$ cat src/rtl/keccak_pre_theta_gen.sv
// rtl/keccak_pre_theta_gen.sv - slice prefetch for the slice-serial Keccak-f[1600] core
// Gathers post-rho/pi bits of the next round's first slices, then applies chi+iota.
module keccak_pre_theta_gen #(
  parameter int LANE_W  = 64,
  parameter int SPW     = 8,
  parameter int N_PRE   = 1,
  parameter int NUM_RND = 24,
  localparam int SW = $clog2(LANE_W / SPW),
  localparam int WW = 25 * SPW
) (
  input  logic                 clk,
  input  logic                 rst,
  input  logic                 pre_en,
  input  logic [WW-1:0]        k_ram_o_all,
  input  logic [WW-1:0]        k_ram_i_all,
  input  logic [WW-1:0]        ci_out,
  input  logic [N_PRE-1:0]     pre_rnd,
  input  logic [SW-1:0]        Sub_Rnd_cnt,
  input  logic [4:0]           Rnd_cnt,
  input  logic                 pre_take,
  output logic                 pre_vld,
  output logic [25*N_PRE-1:0]  pre_theta,
  output logic                 pre_err
);

  localparam int NB = 25 * N_PRE;
  localparam int NSUB = LANE_W / SPW;
  localparam logic [SW-1:0] SUB_LAST = SW'(NSUB - 1);

  typedef enum logic [1:0] {IDLE = 2'd0, GATHER = 2'd1, HOLD = 2'd2} state_t;

  // Standard rho offsets indexed by lane x+5y.
  function automatic int rho_off(input int idx);
    case (idx)
      0: return 0;   1: return 1;   2: return 62;  3: return 28;  4: return 27;
      5: return 36;  6: return 44;  7: return 6;   8: return 55;  9: return 20;
      10: return 3;  11: return 10; 12: return 43; 13: return 25; 14: return 39;
      15: return 41; 16: return 45; 17: return 15; 18: return 21; 19: return 8;
      20: return 18; 21: return 2;  22: return 61; 23: return 56; default: return 14;
    endcase
  endfunction

  state_t            state, state_n;
  logic [NB-1:0]     gath, mask, fwd;
  logic [NB-1:0]     cap_hit, cap_bit, fwd_n, chi_o, gath_n, mask_n;
  logic [N_PRE-1:0]  rc_q;
  logic              sel_q;
  logic              cap_en, mask_clr, err_set;
  logic [WW-1:0]     fwd_word;
  logic              unused_bits;

  // Each prefetched bit has one fixed source position and one sub-round where it appears.
  for (genvar s = 0; s < N_PRE; s++) begin : g_slice
    for (genvar y = 0; y < 5; y++) begin : g_row
      for (genvar x = 0; x < 5; x++) begin : g_col
        localparam int SI = ((x + 3 * y) % 5) + 5 * x;
        localparam int R  = rho_off(SI) % LANE_W;
        localparam int Z  = (s + LANE_W - R) % LANE_W;
        assign cap_hit[s*25 + x + 5*y] = (Sub_Rnd_cnt == SW'(Z / SPW));
        assign cap_bit[s*25 + x + 5*y] = k_ram_i_all[SI*SPW + (Z % SPW)];
      end
    end
  end

  assign unused_bits = ^{k_ram_o_all, k_ram_i_all, ci_out};
  assign fwd_word = (Rnd_cnt == 5'd0) ? k_ram_o_all : ci_out;

  always_comb begin
    state_n  = state;
    cap_en   = 1'b0;
    mask_clr = 1'b0;
    err_set  = 1'b0;
    case (state)
      IDLE: begin
        if (Sub_Rnd_cnt == '0) begin
          state_n  = GATHER;
          cap_en   = 1'b1;
          mask_clr = 1'b1;
        end
      end
      GATHER: begin
        cap_en = 1'b1;
        if (Sub_Rnd_cnt == SUB_LAST) begin
          state_n = HOLD;
          err_set = ~&(mask | cap_hit);
        end
      end
      HOLD: begin
        if (pre_take) begin
          if (Sub_Rnd_cnt == '0) begin
            state_n  = GATHER;
            cap_en   = 1'b1;
            mask_clr = 1'b1;
          end else begin
            state_n = IDLE;
          end
        end
      end
      default: state_n = IDLE;
    endcase
    if (!pre_en) begin
      state_n  = IDLE;
      cap_en   = 1'b0;
      mask_clr = 1'b0;
      err_set  = 1'b0;
    end
  end

  always_comb begin
    mask_n = (mask_clr ? '0 : mask) | (cap_en ? cap_hit : '0);
    gath_n = cap_en ? ((gath & ~cap_hit) | (cap_bit & cap_hit)) : gath;
    fwd_n  = '0;
    for (int s = 0; s < N_PRE; s++) begin
      for (int i = 0; i < 25; i++) begin
        fwd_n[s*25 + i] = fwd_word[i*SPW + s];
      end
    end
  end

  // chi along each 5-lane row of a slice, then iota on lane 0.
  always_comb begin
    chi_o = '0;
    for (int s = 0; s < N_PRE; s++) begin
      for (int y = 0; y < 5; y++) begin
        for (int x = 0; x < 5; x++) begin
          chi_o[s*25 + x + 5*y] = gath[s*25 + x + 5*y]
                                ^ (~gath[s*25 + ((x + 1) % 5) + 5*y]
                                   & gath[s*25 + ((x + 2) % 5) + 5*y]);
        end
      end
      chi_o[s*25] = chi_o[s*25] ^ rc_q[s];
    end
  end

  always_ff @(posedge clk) begin
    if (rst) begin
      state   <= IDLE;
      gath    <= '0;
      mask    <= '0;
      fwd     <= '0;
      rc_q    <= '0;
      sel_q   <= 1'b0;
      pre_err <= 1'b0;
    end else begin
      state <= state_n;
      if (err_set) pre_err <= 1'b1;
      if (!pre_en) begin
        gath  <= '0;
        mask  <= '0;
        fwd   <= '0;
        rc_q  <= '0;
        sel_q <= 1'b0;
      end else begin
        gath  <= gath_n;
        mask  <= mask_n;
        fwd   <= fwd_n;
        rc_q  <= pre_rnd;
        sel_q <= (Sub_Rnd_cnt == SUB_LAST) && (Rnd_cnt != 5'd0)
                 && (int'(Rnd_cnt) < NUM_RND);
      end
    end
  end

  assign pre_vld   = (state == HOLD);
  assign pre_theta = sel_q ? chi_o : fwd;

endmodule

$ cat config.mk
export PLATFORM = asap7
export DESIGN_NAME = keccak_pre_theta_gen
export DESIGN_NICKNAME = d
export VERILOG_FILES = /design/src/rtl/keccak_pre_theta_gen.sv
export SDC_FILE = /design/constraint.sdc
export NUM_CORES = 1
export LEC_CHECK = 0
export BUFFER_PORTS_ARGS = -buffer_cell BUFx3_ASAP7_75t_R
export CAP_MARGIN = 20
export CORE_AREA = 1.2 1.2 20.6 20.8
export CORNER = TC
export DETAILED_ROUTE_END_ITERATION = 7
export DIE_AREA = 0 0 21.8 22
export SKIP_LAST_GASP = 1
export SLEW_MARGIN = 20
export SYNTH_ARGS = -nofsm -noshare
export SYNTH_HDL_FRONTEND = slang
export SYNTH_SLANG_ARGS = --single-unit
$ cat constraint.sdc
# times in ps, capacitances in fF
create_clock -name clk -period 560 [get_ports clk]
set_input_delay 112 -clock clk [delete_from_list [all_inputs] [get_ports clk]]
set_output_delay 112 -clock clk [all_outputs]
set_load 0.5 [all_outputs]
Word level (Yosys, flattened, before mapping)
Cells that the tools add are included.

Bits of input ports: 613. Bits in registers: 80. Output and inout bits: 27. Logic and storage cells: 131.

Equal/unequal tests: 12. Bitwise gates (word level): 83. Reduce and logical (&&, ||, !) cells: 10. $lt $le $gt $ge: 1. Multiplexer cells: 18.

Operators with widths (count): two-way mux 193 bit (1); two-way mux 25 bit (3); OR 25 bit (3); AND 25 bit (2); NOT 1 bit (26); bitwise XOR 1 bit (26); AND 1 bit (25); NOT 25 bit (1); AND reduction 25 bit (1); == test 3 bit, second input constant (4); two-way mux 1 bit (8); == test 3 x 2 -> 1 bit, second input constant (2); two-way mux 2 bit (3); inequality test 2 bit, second input constant (3); case mux 2 bit (3 select lines) (1); logical NOT 5 bit (1); < comparator 5 bit, second input constant (1); nonzero test 5 bit (1); == test 3 x 1 -> 1 bit, second input constant (1); logical NOT 3 bit (1); case mux 1 bit (3 select lines) (1); AND reduction 3 bit (1); == test 2 x 1 -> 1 bit, second input constant (1); == test 2 bit, second input constant (1); 5 further kinds (6).

Logic depth before layout (Yosys ltp)
Gate-level depths: netlist (run 1).

Word-level depth: 7. Depth in mapped cells: 6.

Worst setup path before layout (run 1)
No wires, ideal clock.

Path type: flip-flop to output port. From: reg sel_q. To: out pre_theta[11]. Data arrival time: 185.7 ps. Data required time: 448.0 ps. Cell stages (with the launch flop): 5. Buffers on the path: 1. Setup slack: 262.3 ps. Cell sequence: DFFHQNx1 -> INVx1 -> BUFx2 -> AND3x1 -> AO21x1.

Word-level cells in the longest chain between the ends: 1.

RTL lines: start: declaration (line 47) `logic sel_q;`; start signal: assignment (line 158) `sel_q <= (Sub_Rnd_cnt == SUB_LAST) && (Rnd_cnt != 5'd0)`; two-way mux 25 bit (line 165) `assign pre_theta = sel_q ? chi_o : fwd;`; end: declaration (line 22) `output logic [25*N_PRE-1:0] pre_theta,`.

No other way between the ends.

Worst setup path after layout (run 1)
From: reg sel_q. To: out pre_theta[13].

The elaborated chain is that of the path after synthesis.

==> flow_metrics.tcl, run 1 <==
set metrics [dict create \
    status "finished clean" \
    synthArstFlopShare_pct 0 \
    syn_area_um2 56.80 \
    end_kind "output port" \
    nets 1184 \
    rows 72 \
    cp.required_ps 448 \
    grt_pass1_wl_um 2643 \
    p_total_uw 333.8 \
    clk_pin_slew_ps 26 \
    crit_arrival_ps 317 \
    drt_iter0_markers 97 \
    critPathLaunch "sel_q$_SDFF_PP0_" \
    antenna_cells 0 \
    grtUsageTotal_pct 4.574 \
    switching_share_pct 23.11 \
    place_area_um2 68.57 \
    synth_cells 473 \
    criticalPathCategory "reg2out" \
    clk_path_buf_depth 2 \
    p_per_area_mw_per_mm2 4722 \
    postCtsSetupBuffers 0 \
    worst_slew_pin_slew_ps 216.7 \
    maxSlewViolCount 0 \
    synth.most_common_cell "DFFHQNx1" \
    worstReg2RegStart "state[0]$_SDFFE_PP0P_" \
    synth_area_leader_cell "DFFHQNx1" \
    synthTopCellsByCount "75 x DFFHQNx1, 73 x AO21x1, 54 x AND2x2, 53 x INVx1, 38 x OR3x1" \
    min_from "pre_rnd" \
    drt-wirelength-per-cell_um 2.548 \
    synth_warnings 1 \
    fmaxAchievable_ghz 2.329 \
    p_clk_share_pct 38.7 \
    layout_worst_path_cycle_share_pct 76.66 \
    stdcell_area_um2 70.70 \
    grt_pass1_vias 4442 \
    gp_congestion 0.5349 \
    syn2layout_area_growth_pct 24.46 \
    ys_top_cells_by_area "DFFHQNx1 39%, AO21x1 11%, AND2x2 8.3%, OR3x1 5.9%, OA211x2 5.3%" \
    first_pass_iters 4 \
    synthesis.nets 1086 \
    synth_cell_type_count 29 \
    p_sw_uw 77.13 \
    cts_tree "built" \
    numCtsBuffers 9 \
    drive_gt1_share_pct 42.96 \
    grt-ovfl-total 0 \
    cp-start-kind "register" \
    die_h_um 22 \
    io_pins 640 \
    dieArea_um2 479.6 \
    ys_seq_area_share_pct 38.50 \
    hp-class "in2reg" \
    cts.sinks 75 \
    root_buffer "BUFx4" \
    ir_drop_mv 1.520 \
    clock-skew-final_ps 4.158 \
    htree_levels 3 \
    ys_ff_latch 75 \
    ant_nets 0 \
    start_util_pct 15.11 \
    viasPerCell 6.338 \
    syn_area_per_cell_um2 0.1201 \
    drc 0 \
    hold_buffers 0 \
    rsz0062_at_grt "no" \
    p_int_uw 256.6 \
    p_leak_nw 67.98 \
    hold_viol_final 0 \
    path_max_fanout 26 \
    pwr-share-comb_pct 12.9 \
    r2r_slack_ps 289 \
    clk_latency_ps 64 \
    synth_top_area_share_pct 38.50 \
    routed_wirelength_um 1832 \
    seq_power_share_pct 48.4 \
    maxCapViolations 0 \
    grt_max_degree 58 \
    max_slew_margin_pct 32.28 \
    via_count 4557 \
    synth_flop_cell "DFFHQNx1" \
    finalSetupTns_ps 0 \
    core_um2 375.8 \
    setup_viol 0 \
    die_w_um 21.80 \
    cts_resized 0 \
    io_buffers 114 \
    fin_crit_ps 429.3 \
    dp_hpwl_um 1492 \
]
-- registers in the layout, indices dropped and copies added, names as in the netlist --
register / flops
fwd: 25
gath: 25
mask: 20
pre_err: 1
rc_q: 1
sel_q: 1
state: 2
-- cell families (layout without fill, tap and decap cells) --
family	count (synthesis)	in the layout	share of synthesized area, %
simple gates	175	175	27.67
compound gates	139	139	24.69
buf+inv	82	184	8.573
flops	75	75	38.50
xor+xnor	2	2	0.5647
-- stage by stage --
stage               utilization, %  hold slack, ps  instances  worst slack, ps
finish                       18.81           60.98        719            130.7
global route                 18.81           57.02        719            113.9
CTS                          18.81           59.29        719            127.0
detailed placement           18.25           68.64        704            193.5
global placement             18.25           68.34        704            194.7
floorplan                        -           66.78        473            262.3
-- cell type report --
cell class	instances	area, um^2
fillers	1576	305.1
clock buffers	13	1.983
inverters	54	2.377
clock inverters	2	0.1458
repair buffers	115	10.06
well taps	144	4.199
multi-input cells	316	30.06
flip-flops and latches	75	21.87
-- cell usage in the layout, fill, tap and decap left out, drive strengths merged, types with 2 or more instances in the layout --
cell type and n:
XNOR2 2, OR5 4, AND5 3, BUF 128, AND2 54, OR3 38, OAI21 4, OR2 9
OA33 3, AO21 73, NAND2 17, DFFHQN 75, OA21 20, AOI21 10, OR4 4, AND3 27
OA211 26, NOR2 17, INV 56
-- final timing paths --
kind              cells past startpoint                    to
hold reg to reg                       2   mask[17]$_SDFF_PP0_
hold / removal                        2       rc_q$_SDFF_PP0_
setup / recovery                      4         pre_theta[13]
setup reg to reg                      4  gath[4]$_SDFFE_PP0P_
-- worst max-delay path: stages (launching register included) --
cell,delay [ps]
DFFHQNx1,56
INVx1,97
AND3x1,51
AO21x1,21
BUFx3,19
-- per-layer routing --
layer	GRT usage, %	wire length (um)
M6	0	0
M3	9.810	909
M5	0.9983	66
M4	2.235	160
M2	9.078	695
M7	0	0
-- power by group through the flow --
stage / Clock [mW] / Sequential [mW] / Combinational, mW
finish: 0.129 / 0.162 / 0.0431
floorplan: 0 / 0.168 / 0.0234
global placement: 0 / 0.168 / 0.0438
CTS: 0.131 / 0.162 / 0.0441
detailed placement: 0 / 0.168 / 0.0439
global route: 0.135 / 0.162 / 0.0455
Power figures use the tool's default switching activity.
==> run 2: changes to the inputs <==
==> constraint.sdc (replaced) <==
# times in ps, capacitances in fF
create_clock -name clk -period 450 [get_ports clk]
set_input_delay 90 -clock clk [delete_from_list [all_inputs] [get_ports clk]]
set_output_delay 90 -clock clk [all_outputs]
set_load 0.5 [all_outputs]
==> flow_metrics.tcl, run 2 (synthesis results as in run 1) <==
set metrics [dict create \
    status "finished clean" \
    clk_pin_slew_ps 27 \
    fillers 1582 \
    layoutNonFillerInstCount 723 \
    rsz0062_at_grt "no" \
    wl_m3_um 876 \
    layout_worst_path_cycle_share_pct 89.66 \
    dieArea_um2 479.6 \
    cts.sinks 75 \
    drt_iter0_markers 106 \
    hold_viol_final 0 \
    critPathLaunch "sel_q$_SDFF_PP0_" \
    path_max_fanout 25 \
    switching_share_pct 24.14 \
    seq_power_share_pct 48.6 \
    min_from "pre_rnd" \
    cp-start-kind "register" \
    grt-ovfl-total 0 \
    first_pass_iters 5 \
    via_count 4571 \
    drive_gt1_share_pct 43.35 \
    core_um2 375.8 \
    hold_buffers 0 \
    grt_pass1_vias 4308 \
    largestRegisters "fwd: 25 flops, gath: 25 flops, mask: 20 flops" \
    ant_nets 0 \
    reg2reg_depth 4 \
    setup_slack_ps 46.53 \
    postCtsSetupBuffers 0 \
    numCtsBuffers 9 \
    routed_wirelength_um 1845 \
    viasPerCell 6.322 \
    setup_viol 0 \
    p_sw_uw 99.91 \
    drc 0 \
    criticalPathCategory "reg2out" \
    worst_slew_pin_slew_ps 206.1 \
    dpl.cell_count 707 \
    dp_hpwl_um 1491 \
    max_slew_margin_pct 35.59 \
    place_ws_ps 118.1 \
    p_clk_share_pct 38.5 \
    antenna_cells 0 \
    hp-class "in2reg" \
    p_per_area_mw_per_mm2 5834 \
    maxSlewViolCount 0 \
    rows 72 \
    htree_levels 3 \
    syn2layout_area_growth_pct 24.92 \
    p_leak_nw 68.52 \
    grtUsageTotal_pct 4.575 \
    wl_m2_um 706 \
    cts_resized 0 \
    die_h_um 22 \
    pwr-share-comb_pct 13.0 \
    nets 1187 \
    io_buffers 114 \
    clk_latency_ps 65 \
    finalSetupTns_ps 0 \
    cts_tree "built" \
    dr_wl_m4_um 163 \
    fmaxAchievable_ghz 2.479 \
    drt-wirelength-per-cell_um 2.552 \
    p_total_uw 414.0 \
    grt_pass1_wl_um 2612 \
    grt_max_degree 58 \
    io_pins 640 \
    cp.required_ps 360 \
    end_kind "output port" \
    p_int_uw 314.0 \
    clock-skew-final_ps 4.992 \
    crit_arrival_ps 313 \
    ir_drop_mv 1.454 \
    die_w_um 21.80 \
    layout_commonest_cell "BUFx3" \
    start_util_pct 15.11 \
    hold_depth 2 \
    maxCapViolations 0 \
    fin_crit_ps 403.5 \
    gp_congestion 0.5328 \
    root_buffer "BUFx4" \
    worstReg2RegStart "state[0]$_SDFFE_PP0P_" \
    most-common-layout-cells "118 x BUFx3, 75 x DFFHQNx1, 73 x AO21x1" \
    top_layer_used "M5" \
    clk_path_buf_depth 2 \
]
-- run 2: cell count changes in the layout (fill, tap and decap cells not counted) --
cell | before | now
BUFx3 | 115 | 118
BUFx10 | 0 | 2
BUFx24 | 2 | 1
BUFx4f | 1 | 0
INVx3 | 2 | 1
INVx5 | 0 | 1
INVx6 | 0 | 1
-- run 2: metal layers --
layer | global-route usage, % | up-vias
M1 | - | 1815
M2 | 9.455 | 2398
M3 | 9.295 | 282
M4 | 2.066 | 76
M5 | 1.443 | 0
M6 | 0 | 0
M7 | 0 | -
-- run 2: cell type report --
class | instances | area (um^2) | area share [%]
Multi-Input combinational cell | 316 | 30.06 | 42.37
Clock buffer | 13 | 1.837 | 2.589
Inverter | 54 | 2.377 | 3.349
Tap cell | 144 | 4.199 | 5.917
Clock inverter | 3 | 0.2916 | 0.4109
Sequential cell | 75 | 21.87 | 30.82
Timing Repair Buffer | 118 | 10.32 | 14.55
-- run 2: stage by stage --
step / hold slack (ps) / area [um^2] / utilization (%)
2_1_floorplan: 66.78 / 56.80 / -
3_3_place_gp: 68.11 / 68.83 / 18.32
3_5_place_dp: 68.63 / 68.83 / 18.32
4_1_cts: 36.78 / 70.96 / 18.88
5_1_grt: 34.79 / 70.96 / 18.88
6_report: 38.07 / 70.96 / 18.88
-- run 2: power by group through the flow --
stage	logic, mW	clock network (mW)	registers (mW)
3_5_place_dp	0.0544	0	0.210
6_report	0.0537	0.159	0.201
2_1_floorplan	0.0291	0	0.209
4_1_cts	0.0546	0.162	0.201
3_3_place_gp	0.0544	0	0.210
5_1_grt	0.0564	0.169	0.201
-- run 2: path summary, 6_finish.rpt --
path | slack (ps) | to
max | 47 | pre_theta[13]
min | 38 | rc_q$_SDFF_PP0_
max reg2reg | 182 | gath[4]$_SDFFE_PP0P_
min reg2reg | 69 | mask[18]$_SDFF_PP0_
-- run 2: worst max-delay path, stage by stage, from the launching register on --
cell      delay (ps)
DFFHQNx1          57
INVx1             90
AND3x1            50
AO21x1            20
BUFx3             19
